**src/rtl/trace_pkg.sv**
```systemverilog
// Shared definitions for the activity trace recorder.
//   - Default parameter values for the recorder.
//   - entry_w(): width of one packed trace entry {ch_id, timestamp, addr, data}.
//   - trace_entry_t: packed entry layout at the default widths. Use it when
//     building or decoding entries outside the parameterised top.
package trace_pkg;

    localparam int NUM_CH_DEF = 4;
    localparam int DATA_W_DEF = 16;
    localparam int ADDR_W_DEF = 6;
    localparam int TS_W_DEF   = 16;
    localparam int DEPTH_DEF  = 16;
    localparam int DROP_W     = 16;

    // ch_id occupies the MSBs, followed by timestamp, address and data.
    function automatic int entry_w(input int num_ch, input int ts_w,
                                   input int addr_w, input int data_w);
        return $clog2(num_ch) + ts_w + addr_w + data_w;
    endfunction

    typedef struct packed {
        logic [$clog2(NUM_CH_DEF)-1:0] ch_id;
        logic [TS_W_DEF-1:0]           ts;
        logic [ADDR_W_DEF-1:0]         addr;
        logic [DATA_W_DEF-1:0]         data;
    } trace_entry_t;

endpackage

```
**src/rtl/trace_fifo.sv**
```systemverilog
// Show-ahead FIFO for trace entries.
// Ports:
//   clk, rst_n       clock and asynchronous active-low reset
//   i_clear          synchronous flush; it takes priority over push and pop
//   i_push, i_data   write request and its entry; ignored when full unless
//                    a pop happens in the same cycle
//   i_pop            read request; ignored when empty
//   o_valid, o_data  head entry, valid whenever the FIFO is not empty
//   o_full           all DEPTH entries are in use
//   o_count          number of entries held
// DEPTH must be a power of two so the pointers can wrap naturally.
module trace_fifo #(
    parameter  int DEPTH = 16,
    parameter  int WIDTH = 40,
    localparam int AW    = $clog2(DEPTH)
) (
    input  logic             clk,
    input  logic             rst_n,
    input  logic             i_clear,
    input  logic             i_push,
    input  logic [WIDTH-1:0] i_data,
    input  logic             i_pop,
    output logic             o_valid,
    output logic [WIDTH-1:0] o_data,
    output logic             o_full,
    output logic [AW:0]      o_count
);

    logic [WIDTH-1:0] r_mem [DEPTH];
    logic [AW-1:0]    r_wr_ptr;
    logic [AW-1:0]    r_rd_ptr;
    logic [AW:0]      r_count;

    logic w_empty;
    logic w_full;
    logic w_do_push;
    logic w_do_pop;

    assign w_empty   = (r_count == '0);
    assign w_full    = (r_count == (AW+1)'(DEPTH));
    assign w_do_pop  = i_pop & ~w_empty;
    // When full, a simultaneous pop frees the slot being written. The head
    // is read combinationally before the edge, so the overwrite is safe.
    assign w_do_push = i_push & (~w_full | w_do_pop);

    always_ff @(posedge clk or negedge rst_n) begin
        if (!rst_n) begin
            r_wr_ptr <= '0;
            r_rd_ptr <= '0;
            r_count  <= '0;
        end else if (i_clear) begin
            r_wr_ptr <= '0;
            r_rd_ptr <= '0;
            r_count  <= '0;
        end else begin
            if (w_do_push) r_wr_ptr <= r_wr_ptr + 1'b1;
            if (w_do_pop)  r_rd_ptr <= r_rd_ptr + 1'b1;
            case ({w_do_push, w_do_pop})
                2'b10:   r_count <= r_count + 1'b1;
                2'b01:   r_count <= r_count - 1'b1;
                default: r_count <= r_count;
            endcase
        end
    end

    // The storage array has no reset; the pointers alone define what is valid.
    always_ff @(posedge clk) begin
        if (w_do_push && !i_clear) r_mem[r_wr_ptr] <= i_data;
    end

    assign o_valid = ~w_empty;
    assign o_data  = r_mem[r_rd_ptr];
    assign o_full  = w_full;
    assign o_count = r_count;

endmodule

```
**src/rtl/activity_trace_recorder.sv**
```systemverilog
// Activity trace recorder: captures per-channel events (register-file ports,
// sequencer PCs, SRAM write ports) with an execution-cycle timestamp. Each
// event is first held in a one-entry slot per channel. A round-robin arbiter
// then moves it into a show-ahead FIFO.
// Ports:
//   clk, rst_n       clock and asynchronous active-low reset
//   enable           capture enable; it also gates the cycle counter
//   clear            synchronous flush of all trace state
//   ch_mask          per-channel capture enable
//   change_only      per-channel: log only when the data differs from the
//                    last logged value
//   ev_valid/addr/data  per-channel event strobes and packed payloads,
//                    with channel 0 in the LSBs
//   out_valid/ready/entry  valid/ready stream of {ch_id, ts, addr, data}
//   fifo_count       number of entries in the FIFO
//   drop_count       events lost because their slot was busy; saturates
//   cycle_count      execution cycle counter, which also supplies the timestamp
// Handshake: an entry transfers on a rising edge where out_valid and
// out_ready are both high. out_entry holds steady while out_valid is high
// and out_ready is low.
module activity_trace_recorder
    import trace_pkg::*;
#(
    parameter  int NUM_CH  = NUM_CH_DEF,
    parameter  int DATA_W  = DATA_W_DEF,
    parameter  int ADDR_W  = ADDR_W_DEF,
    parameter  int TS_W    = TS_W_DEF,
    parameter  int DEPTH   = DEPTH_DEF,
    localparam int CH_W    = $clog2(NUM_CH),
    localparam int ENTRY_W = entry_w(NUM_CH, TS_W, ADDR_W, DATA_W),
    localparam int CNT_W   = $clog2(DEPTH) + 1
) (
    input  logic                     clk,
    input  logic                     rst_n,
    input  logic                     enable,
    input  logic                     clear,
    input  logic [NUM_CH-1:0]        ch_mask,
    input  logic [NUM_CH-1:0]        change_only,
    input  logic [NUM_CH-1:0]        ev_valid,
    input  logic [NUM_CH*ADDR_W-1:0] ev_addr,
    input  logic [NUM_CH*DATA_W-1:0] ev_data,
    output logic                     out_valid,
    input  logic                     out_ready,
    output logic [ENTRY_W-1:0]       out_entry,
    output logic [CNT_W-1:0]         fifo_count,
    output logic [DROP_W-1:0]        drop_count,
    output logic [TS_W-1:0]          cycle_count
);

    // Pending slots and last-logged values
    logic [NUM_CH-1:0] r_pend;
    logic [NUM_CH-1:0] r_has_last;
    logic [TS_W-1:0]   r_slot_ts   [NUM_CH];
    logic [ADDR_W-1:0] r_slot_addr [NUM_CH];
    logic [DATA_W-1:0] r_slot_data [NUM_CH];
    logic [DATA_W-1:0] r_last_data [NUM_CH];

    logic [CH_W-1:0]   r_rr_ptr;
    logic [TS_W-1:0]   r_cycle;
    logic [DROP_W-1:0] r_drop;

    logic [CH_W:0]        w_scan;
    logic                 w_grant_found;
    logic [CH_W-1:0]      w_grant_idx;
    logic                 w_grant_valid;
    logic [NUM_CH-1:0]    w_granted;
    logic [NUM_CH-1:0]    w_qual;
    logic [NUM_CH-1:0]    w_drop_vec;
    logic [CH_W:0]        w_drop_inc;
    logic [DROP_W:0]      w_drop_sum;
    logic                 w_fifo_full;
    logic                 w_fifo_pop;
    logic                 w_can_push;
    logic [ENTRY_W-1:0]   w_push_data;

    assign w_fifo_pop = out_valid & out_ready;
    // A full FIFO still accepts a grant when the head leaves in the same cycle.
    assign w_can_push = ~w_fifo_full | w_fifo_pop;

    // Round-robin search. It starts at r_rr_ptr, which is the channel after
    // the last grant, and wraps at NUM_CH-1.
    always_comb begin
        w_scan        = '0;
        w_grant_found = 1'b0;
        w_grant_idx   = '0;
        for (int i = 0; i < NUM_CH; i++) begin
            w_scan = {1'b0, r_rr_ptr} + (CH_W+1)'(i);
            if (w_scan >= (CH_W+1)'(NUM_CH)) w_scan = w_scan - (CH_W+1)'(NUM_CH);
            if (!w_grant_found && r_pend[w_scan[CH_W-1:0]]) begin
                w_grant_found = 1'b1;
                w_grant_idx   = w_scan[CH_W-1:0];
            end
        end
    end

    assign w_grant_valid = w_grant_found & w_can_push;

    // Event qualification and drop detection. A slot being granted this cycle
    // counts as free, so a back-to-back event on that channel is not lost.
    always_comb begin
        w_qual     = '0;
        w_granted  = '0;
        w_drop_vec = '0;
        w_drop_inc = '0;
        for (int c = 0; c < NUM_CH; c++) begin
            w_granted[c]  = w_grant_valid && (w_grant_idx == CH_W'(c));
            w_qual[c]     = enable & ch_mask[c] & ev_valid[c] &
                            (~change_only[c] | ~r_has_last[c] |
                             (ev_data[c*DATA_W +: DATA_W] != r_last_data[c]));
            w_drop_vec[c] = w_qual[c] & r_pend[c] & ~w_granted[c];
            w_drop_inc    = w_drop_inc + (CH_W+1)'(w_drop_vec[c]);
        end
    end

    assign w_drop_sum  = {1'b0, r_drop} + (DROP_W+1)'(w_drop_inc);
    assign w_push_data = {w_grant_idx, r_slot_ts[w_grant_idx],
                          r_slot_addr[w_grant_idx], r_slot_data[w_grant_idx]};

    always_ff @(posedge clk or negedge rst_n) begin
        if (!rst_n) begin
            r_pend     <= '0;
            r_has_last <= '0;
            for (int c = 0; c < NUM_CH; c++) begin
                r_slot_ts[c]   <= '0;
                r_slot_addr[c] <= '0;
                r_slot_data[c] <= '0;
                r_last_data[c] <= '0;
            end
        end else if (clear) begin
            r_pend     <= '0;
            r_has_last <= '0;
        end else begin
            for (int c = 0; c < NUM_CH; c++) begin
                if (w_qual[c] && (!r_pend[c] || w_granted[c])) begin
                    r_pend[c]      <= 1'b1;
                    r_slot_ts[c]   <= r_cycle;
                    r_slot_addr[c] <= ev_addr[c*ADDR_W +: ADDR_W];
                    r_slot_data[c] <= ev_data[c*DATA_W +: DATA_W];
                    r_last_data[c] <= ev_data[c*DATA_W +: DATA_W];
                    r_has_last[c]  <= 1'b1;
                end else if (w_granted[c]) begin
                    r_pend[c] <= 1'b0;
                end
            end
        end
    end

    always_ff @(posedge clk or negedge rst_n) begin
        if (!rst_n) begin
            r_rr_ptr <= '0;
            r_cycle  <= '0;
            r_drop   <= '0;
        end else if (clear) begin
            r_rr_ptr <= '0;
            r_cycle  <= '0;
            r_drop   <= '0;
        end else begin
            if (enable) r_cycle <= r_cycle + 1'b1;
            if (w_grant_valid) begin
                if (w_grant_idx == CH_W'(NUM_CH - 1)) r_rr_ptr <= '0;
                else                                  r_rr_ptr <= w_grant_idx + 1'b1;
            end
            if (w_drop_inc != '0) begin
                r_drop <= w_drop_sum[DROP_W] ? '1 : w_drop_sum[DROP_W-1:0];
            end
        end
    end

    trace_fifo #(
        .DEPTH (DEPTH),
        .WIDTH (ENTRY_W)
    ) u_fifo (
        .clk     (clk),
        .rst_n   (rst_n),
        .i_clear (clear),
        .i_push  (w_grant_valid),
        .i_data  (w_push_data),
        .i_pop   (out_ready),
        .o_valid (out_valid),
        .o_data  (out_entry),
        .o_full  (w_fifo_full),
        .o_count (fifo_count)
    );

    assign drop_count  = r_drop;
    assign cycle_count = r_cycle;

endmodule

```
**config.mk**
```make
export PLATFORM = ihp-sg13g2
export DESIGN_NAME = activity_trace_recorder
export DESIGN_NICKNAME = d
export VERILOG_FILES = /design/src/rtl/trace_pkg.sv /design/src/rtl/trace_fifo.sv /design/src/rtl/activity_trace_recorder.sv
export SDC_FILE = /design/constraint.sdc
export NUM_CORES = 1
export LEC_CHECK = 0
export BUFFER_PORTS_ARGS = -buffer_cell sg13g2_buf_4
export CORE_MARGIN = 25
export CORE_UTILIZATION = 40
export CTS_CLUSTER_DIAMETER = 200
export DETAILED_ROUTE_END_ITERATION = 10
export PLACE_DENSITY_LB_ADDON = 0.12
export SETUP_SLACK_MARGIN = 0.2
export SLEW_MARGIN = 30
export SYNTH_ARGS = -nofsm -noshare
export SYNTH_HDL_FRONTEND = slang
export SYNTH_SLANG_ARGS = --single-unit
```
**constraint.sdc**
```tcl
create_clock -name clk -period 3.5 [get_ports clk]
set_input_delay 0.7 -clock clk [delete_from_list [all_inputs] [get_ports clk]]
set_output_delay 0.7 -clock clk [all_outputs]
set_load 0.05 [all_outputs]
```
=== Word-level counts from Yosys, hierarchy flattened ===
Memories as Yosys holds them, arrays and structs flattened.
Cells that the tools add are included.

* Order comparisons: 9
* Reductions and logical operators: 45
* Add/sub/neg operators: 17
* Muxes and demuxes: 59
* Equality and inequality tests: 10
* Bitwise operators: 48

{| class="wikitable"
|+ Operators with widths
! operator !! count
|-
| two-way mux 16 bit || 9
|-
| binary-select mux 16 bit (select 2 bit) || 2
|-
| != test 16 bit || 4
|-
| two-way mux 4 bit || 6
|-
| bitwise AND 1 bit || 23
|-
| two-way mux 1 bit || 22
|-
| two-way mux 2 bit || 11
|-
| nonzero test 2 bit || 9
|-
| nonzero test 3 bit || 6
|-
| adder 16 x 3 -> 17 bit || 1
|-
| adder 16 x 1 -> 16 bit, second input constant || 1
|-
| inverter 1 bit || 15
|-
| binary-select mux 6 bit (select 2 bit) || 1
|-
| >= comparator 3 bit, second input constant || 4
|-
| logical AND 1 bit || 12
|-
| < comparator 2 x 3 -> 1 bit, second input constant || 4
|-
| two-way mux 6 bit || 2
|-
| one-hot mux 5 bit (2 select lines) || 1
|-
| OR 1 bit || 9
|-
| adder 4 x 1 -> 4 bit, second input constant || 2
|-
| binary-select mux 1 bit (select 2 bit) || 4
|-
| zero test 1 bit || 8
|-
| AND reduction 2 bit || 4
|-
| subtractor 2 x 1 -> 2 bit, second input constant || 4
|-
| 17 further kinds || 24
|}

* Output and inout port bits: 78
* Logic and storage cells: 215
* Memory bits (writable): 640
* Bits of input ports: 105
* Register bits after elaboration: 207
* Memories: 1

{| class="wikitable"
|+ Memories
! memory !! words !! bits a word !! rd ports !! clocked after memory_dff !! write ports !! RTL line !! RTL
|-
| u_fifo.r_mem || 16 || 40 || 1 || 0 || 1 || trace_fifo.sv:29 || <nowiki>logic [WIDTH-1:0] r_mem [DEPTH];</nowiki>
|}

=== Longest topological paths before layout ===
Gate-level depths: netlist of run 1.

* Depth after elaboration: 25
* Gate-level depth with buffers: 14
* Gate-level depth less buffers: 10

=== Cells and area by module ===
A second synthesis of run 1 with hierarchy kept.

* Cell total of the unflattened synthesis: 2,639
* Area total of the unflattened synthesis: 73,651.4 µm²

{| class="wikitable"
|+ By module, submodules not included
! module !! area each (µm²) !! times used !! cells each !! sequential area each (µm²)
|-
| trace_fifo || 55,542.1 || 1 || 1,863 || 31,989.7
|-
| activity_trace_recorder || 18,109.3 || 1 || 776 || 9,503.8
|}

=== Worst setup path before layout of run 1 ===
Ideal clock, no wire load.

* Kind: reg-to-output
* Start: reg u_fifo.r_rd_ptr[2]
* End: out out_entry[28]
* Data required time: 2.800 ns
* Path buffers: 4
* Arrival: 1.663 ns
* Stages on the path, launching flop included: 6
* Setup slack: 1.137 ns
* Cell sequence: dfrbpq_1 buf_1 buf_2 buf_1 buf_1 mux4_1

* Word-level cells in the longest chain between the ends: 1

{| class="wikitable"
|+ RTL lines
! element !! RTL line !! RTL
|-
| from (decl) || trace_fifo.sv:31 || <nowiki>logic [AW-1:0] r_rd_ptr;</nowiki>
|-
| from (signal assigned) || trace_fifo.sv:57 || <nowiki>if (w_do_pop) r_rd_ptr <= r_rd_ptr + 1'b1;</nowiki>
|-
| memory read (16 x 40 bit) || n/a ||
|-
| to (decl) || activity_trace_recorder.sv:44 || <nowiki>output logic [ENTRY_W-1:0] out_entry,</nowiki>
|}

No other way between the ends.

=== Final worst setup path of run 1 ===
* Start: reg u_fifo.r_rd_ptr[1]
* End: out out_entry[20]

The elaborated chain is that of the path after synthesis.

==> impl_metrics.toml, run 1 <==
[status]
outcome = "finished with violations"
violations = "max-fanout violations"

[synthesis]
synthTopCellsByArea = "dfrbpq_1 (58%), mux2_1 (19%), mux4_1 (12%), buf_2 (2.0%), xnor2_1 (1.3%)"
yosysWarnings = 1
yosysSeqAreaShare_pct = 57.77
yosys.area.top_type = "dfrbpq_1"
synth_flop_cell = "dfrbpq_1"
synth_top_area_share_pct = 57.77
ys_ff_latch = 847
ys_types = 37
ys_top_cells_by_count = "dfrbpq_1 (847), mux2_1 (762), mux4_1 (230)"
netlist_area_mm2 = 0.07182
avgSynthCellArea_um2 = 27.15
synthCells = 2645
yosysMostFrequentCell = "dfrbpq_1"

[sta]
skew_ps = 10.55
final-setup-viol-count = 0
tightest_slew_ps = 664.1
slew_violations = 0
tns_ps = 0
fmax_ghz = 0.3447
drv_fanout = 1
timing.final.crit_share_pct = 82.88
final_hold_viol_count = 0
fin_crit_ps = 2901
relSlewSlack_pct = 73.51
hold_ws_ps = 283.0
rsz0062_at_grt = "false"

[floorplanning]
die_h_um = 473.7
start_util_pct = 40.48
io_pins = 183
core-area_mm2 = 0.1774
die_w_um = 473.7
nWellTaps = 0
num_rows = 111
dieArea_mm2 = 0.2244

[final_layout]
area_growth_pct = 18.49
fin_util_pct = 47.96
final_nets = 3763
fin_cells = 3663
drive_gt1_share_pct = 10.32
antenna_cells = 0
fill_cells = 9559

[flow_run]
drv_cap = 0

[worst_setup_path]
cp.arrival_ps = 2200
r2r-start = "r_last_data[19]$_DFFE_PN0P_"
rr_worst_depth = 11
reg2reg_to = "drop_count[11]$_DFFE_PN0P_"
worstPathRequired_ps = 2800
crit_start = "u_fifo.r_rd_ptr[1]$_DFFE_PN0P_"
path_max_fanout = 8
endpoint = "out_entry[20]"
critPathKind = "reg2out"
ff2ff_setup_slack_ps = 860
endpoint_kind = "primary output"
startpoint_type = "register"

[detailed_routing]
wirelength_um = 146600
num_vias = 23070
drt.antenna.violating_nets = 0
viasPerCell = 6.298
drtIter0Drc = 861
avgRoutedWirePerCell_um = 40.02
drc = 0
drt_pass1_iterations = 5

[power]
pwr_density_cell_mw_per_mm2 = 307.8
p_total_uw = 26190
ir_drop_v = 0.004648
p_leak_uw = 6.363

[grt]
grt_max_degree = 17
grt_pass1_vias = 25940
grt_use_metal4_pct = 0.02595
busiest_layer = "Metal2"
grt_pass1_wl_um = 214800
grt_use_metal3_pct = 14.89
grtUsageTotal_pct = 8.449
antenna_found_initial = 0
grt_use_metal2_pct = 19.24
overflow = 0

[clock_tree]
clkSlewWorstSetupHoldPaths_ps = 30
cts_resized = 0
numCtsBuffers = 123
cts_tree = "done"
clk_latency_ps = 360
cts_hold_buf = 0
root_buffer = "buf_16"
numClockSinks = 847
h-tree-depth = 4
cts_setup_buffers = 0
cts.path.max_buffers = 3

[placement]
place_hpwl_um = 111100
dp.cells = 3533
place_congestion = 0.5268
portBuffers = 182

[hold_path]
hp-class = "reg2reg"
## worst min-delay path by stage
stage                                         startpoint                              to  cells past startpoint
after floorplan                r_slot_ts[38]$_DFFE_PN0P_       r_slot_ts[38]$_DFFE_PN0P_                      2
after global placement    u_fifo.r_mem[13][39]$_DFFE_PP_  u_fifo.r_mem[13][39]$_DFFE_PP_                      2
after detailed placement  u_fifo.r_mem[13][38]$_DFFE_PP_  u_fifo.r_mem[13][38]$_DFFE_PP_                      2
after CTS                 u_fifo.r_mem[13][38]$_DFFE_PP_  u_fifo.r_mem[13][38]$_DFFE_PP_                      2
after global routing      u_fifo.r_mem[15][39]$_DFFE_PP_  u_fifo.r_mem[15][39]$_DFFE_PP_                      2
final                      u_fifo.r_mem[3][39]$_DFFE_PP_   u_fifo.r_mem[3][39]$_DFFE_PP_                      2
## flip-flops by register name, indices dropped and copies added (netlist names), 4 cells and up
register / flops
r_last_data: 64
drop_count: 16
u_fifo.r_mem: 640
u_fifo.o_count: 5
r_slot_addr: 24
u_fifo.r_wr_ptr: 4
cycle_count: 16
r_slot_ts: 64
r_pend: 4
r_has_last: 4
u_fifo.r_rd_ptr: 4
## layout make-up
type                            count  area [µm²]  share of cell area, %
Timing Repair Buffer              544        5447                  6.400
Clock inverter                      1       5.443               0.006396
Sequential cell                   847       41490                  48.76
Multi-Input combinational cell   1475       27510                  32.33
Tie cell                          640        4645                  5.458
Inverter                           27       147.0                 0.1727
Clock buffer                      129        5851                  6.876
## worst max-delay path, cell delays in order (launching register included)
cell	delay (ps)
dfrbpq_1	340
buf_2	240
buf_2	230
buf_1	370
mux4_1	330
mux4_1	210
buf_4	120
## placed cells by master, fill, tap and decap left out
cell	instances
nand3b_1	4
nor2b_2	1
dfrbpq_1	847
nor4_2	2
nor4_1	7
a21oi_2	4
nor2b_1	5
a21oi_1	23
and3_1	6
xnor2_1	66
nand2b_1	12
inv_1	28
or2_1	2
nand3_1	26
buf_1	307
buf_16	129
buf_2	44
nor2_2	3
nand2_1	83
a21o_1	7
nor3_2	1
nand2_2	1
o21ai_1	77
tiehi	640
mux2_1	762
xor2_1	31
a221oi_1	7
a22oi_1	5
buf_4	191
nand4_1	15
and4_1	6
mux4_1	230
nor2_1	55
buf_8	2
nor3_1	19
or3_1	3
or4_1	1
and2_1	11
## per-layer routing
metal	routed length (µm)	vias to the layer above
Metal5	56	-
Metal4	1099	4
Metal3	70650	186
Metal2	74770	10940
Metal1	-	11940
## power by group
part | internal, µW | switching, µW
Sequential | 14000 | 315
Combinational | 1920 | 1750
Clock | 5340 | 2890
Total | 21200 | 4960
## through the flow
step	worst slack (ps)	area [µm²]
CTS	494.9	85100
global placement	386.6	79240
finish	599.1	85100
floorplan	1137	76460
global route	415.7	85100
detailed placement	345.7	79240
## cells by family after synthesis
family                    share of synthesized area, %
AOI/OAI and AO/OA                                1.685
xor gates and xnor gates                         1.960
buffers and inverters                            3.911
DFF                                              57.77
muxes                                            31.45
other                                          0.01011
and+or+nand+nor                                  3.208
(Power assumes the default switching activity.)
==> run 2: changes to the inputs <==
clock period = 2.7 ns   (was 3.5 ns; I/O delays follow)
==> impl_metrics.toml, run 2 (synthesized netlist as in run 1, its figures left out) <==
[sta]
final_hold_viol_count = 0
timing.final.crit_share_pct = 87.09
skew_ps = 9.153
rsz0062_at_grt = "true"
fin_crit_ps = 2351
relSlewSlack_pct = 78.33
drv_fanout = 1
setup_ws_ps = 348.6
slew_violations = 0
final-setup-viol-count = 0
fmax_ghz = 0.4253
tns_ps = 0
tightest_slew_ps = 543.3

[worst_setup_path]
path_max_fanout = 7
cp.arrival_ps = 1810
endpoint_kind = "primary output"
cp_top_family = "buffers and inverters"
ff2ff_setup_slack_ps = 460
reg2reg_to = "drop_count[6]$_DFFE_PN0P_"
r2r-start = "r_last_data[21]$_DFFE_PN0P_"
crit_start = "u_fifo.r_rd_ptr[0]$_DFFE_PN0P_"
rr_worst_depth = 11
startpoint_type = "register"
worstPathCellList = "buf_8 > buf_2 > buf_2 > buf_2 > mux4_1 > mux4_1 > buf_4"
cp_num_buf_inv = 5
cpMostUsedCell = "buf_2"
critPathMaxStageDelay_ps = 260
cpMaxStageDelayCell = "mux4_1"
worstPathRequired_ps = 2160
critPathKind = "reg2out"

[power]
p_leak_uw = 6.358
ir_drop_v = 0.008309
pwr_density_cell_mw_per_mm2 = 396.7

[detailed_routing]
drt_pass1_iterations = 5
wl_metal3_um = 70920
num_vias = 23070
metal2Wirelength_um = 74610
drt.antenna.violating_nets = 0
avgRoutedWirePerCell_um = 39.81
drtIter0Drc = 942
drc = 0
dr_wl_metal4_um = 1011
wirelength_um = 146500
viasPerCell = 6.267

[grt]
grt_max_degree = 17
grtUsageTotal_pct = 8.420
grt_pass1_wl_um = 214500
antenna_found_initial = 0
grt_pass1_vias = 25930
overflow = 0

[floorplanning]
die_w_um = 473.7
core-area_mm2 = 0.1774
io_pins = 183
dieArea_mm2 = 0.2244
die_h_um = 473.7
start_util_pct = 40.48
num_rows = 111
nWellTaps = 0

[final_layout]
max_flop_register = "u_fifo.r_mem"
antenna_cells = 0
largest_registers = "u_fifo.r_mem: 640 flops, r_last_data: 64 flops, r_slot_ts: 64 flops"
drive_gt1_share_pct = 12.39
layout.cells.most_common = "dfrbpq_1"
area_growth_pct = 19.21
final_nets = 3781
mostFrequentLayoutCells = "dfrbpq_1 (844), mux2_1 (762), tiehi (640)"
largest_reg_flops = 640

[status]
outcome = "finished with violations"
violations = "max-fanout violations"

[hold_path]
hp-class = "reg2reg"
hp-start = "r_slot_ts[60]$_DFFE_PN0P_"
min_path_cells = 2
hold_path_end = "r_slot_ts[60]$_DFFE_PN0P_"

[clock_tree]
cts_tree = "done"
h-tree-depth = 4
clk_latency_ps = 360
cts_resized = 14
numClockSinks = 847
cts_hold_buf = 0
root_buffer = "buf_16"
cts_setup_buffers = 0
clkSlewWorstSetupHoldPaths_ps = 20
cts.path.max_buffers = 3
numCtsBuffers = 123

[placement]
portBuffers = 182
place_congestion = 0.5199
pre_cts_ws_ps = 68.58
place_hpwl_um = 111100

[flow_run]
drv_cap = 0
==> run 2: cell count changes in the layout (fill, tap and decap cells not counted) <==
cell / delta
nor2_2: +1
buf_1: -56
nor2_1: -1
dfrbpq_2: +3
buf_2: +46
dfrbpq_1: -3
buf_4: +18
buf_8: +10
==> run 2: power breakdown <==
group          internal, µW  switching (µW)  total, µW
logic                  2520            2270       4800
registers             18100             406      18500
clock network          6930            3720      10700
total                 27600            6400      34000
==> run 2: layout make-up <==
cell class / instances / area (µm²)
tie cells: 640 / 4645
repair buffers: 562 / 5955
fillers: 9470 / 91810
multi-input cells: 1475 / 27520
inverters: 27 / 147.0
clock inverters: 1 / 5.443
clock buffers: 129 / 5851
flip-flops and latches: 847 / 41500
==> run 2: routing by layer <==
metal,share of wire (%),GRT usage (%),up-vias
Metal5,0,0,-
Metal4,0.69,0,0
Metal3,48,14.82,205
Metal2,51,19.22,10870
Metal1,-,-,11990
==> run 2: worst max path at each step <==
stage	to	slack, ps	depth (start not counted)
detailed placement	drop_count[6]$_DFFE_PN0P_	70	12
floorplan	out_entry[28]	500	5
CTS	out_entry[29]	180	7
finish	out_entry[22]	350	7
global route	out_entry[29]	140	8
global placement	drop_count[6]$_DFFE_PN0P_	80	12
==> run 2: tightest hold or removal path, stage by stage, from the launching register on <==
cell	delay (ps)
dfrbpq_1	170
nand2_1	40
o21ai_1	40
==> run 2: metrics by stage <==
stage / total power, µW / hold WS [ps] / cells / util (%) / instance area (µm²)
after floorplan: 22130 / 262.2 / 3284 / - / 76460
after global placement: 23460 / 271.4 / 3550 / 44.90 / 79670
after detailed placement: 23510 / 277.8 / 3551 / 44.91 / 79680
after CTS: 34170 / 260.9 / 3681 / 48.23 / 85570
after global routing: 34960 / 274.3 / 3681 / 48.25 / 85620
final: 33970 / 282.8 / 3681 / 48.25 / 85620
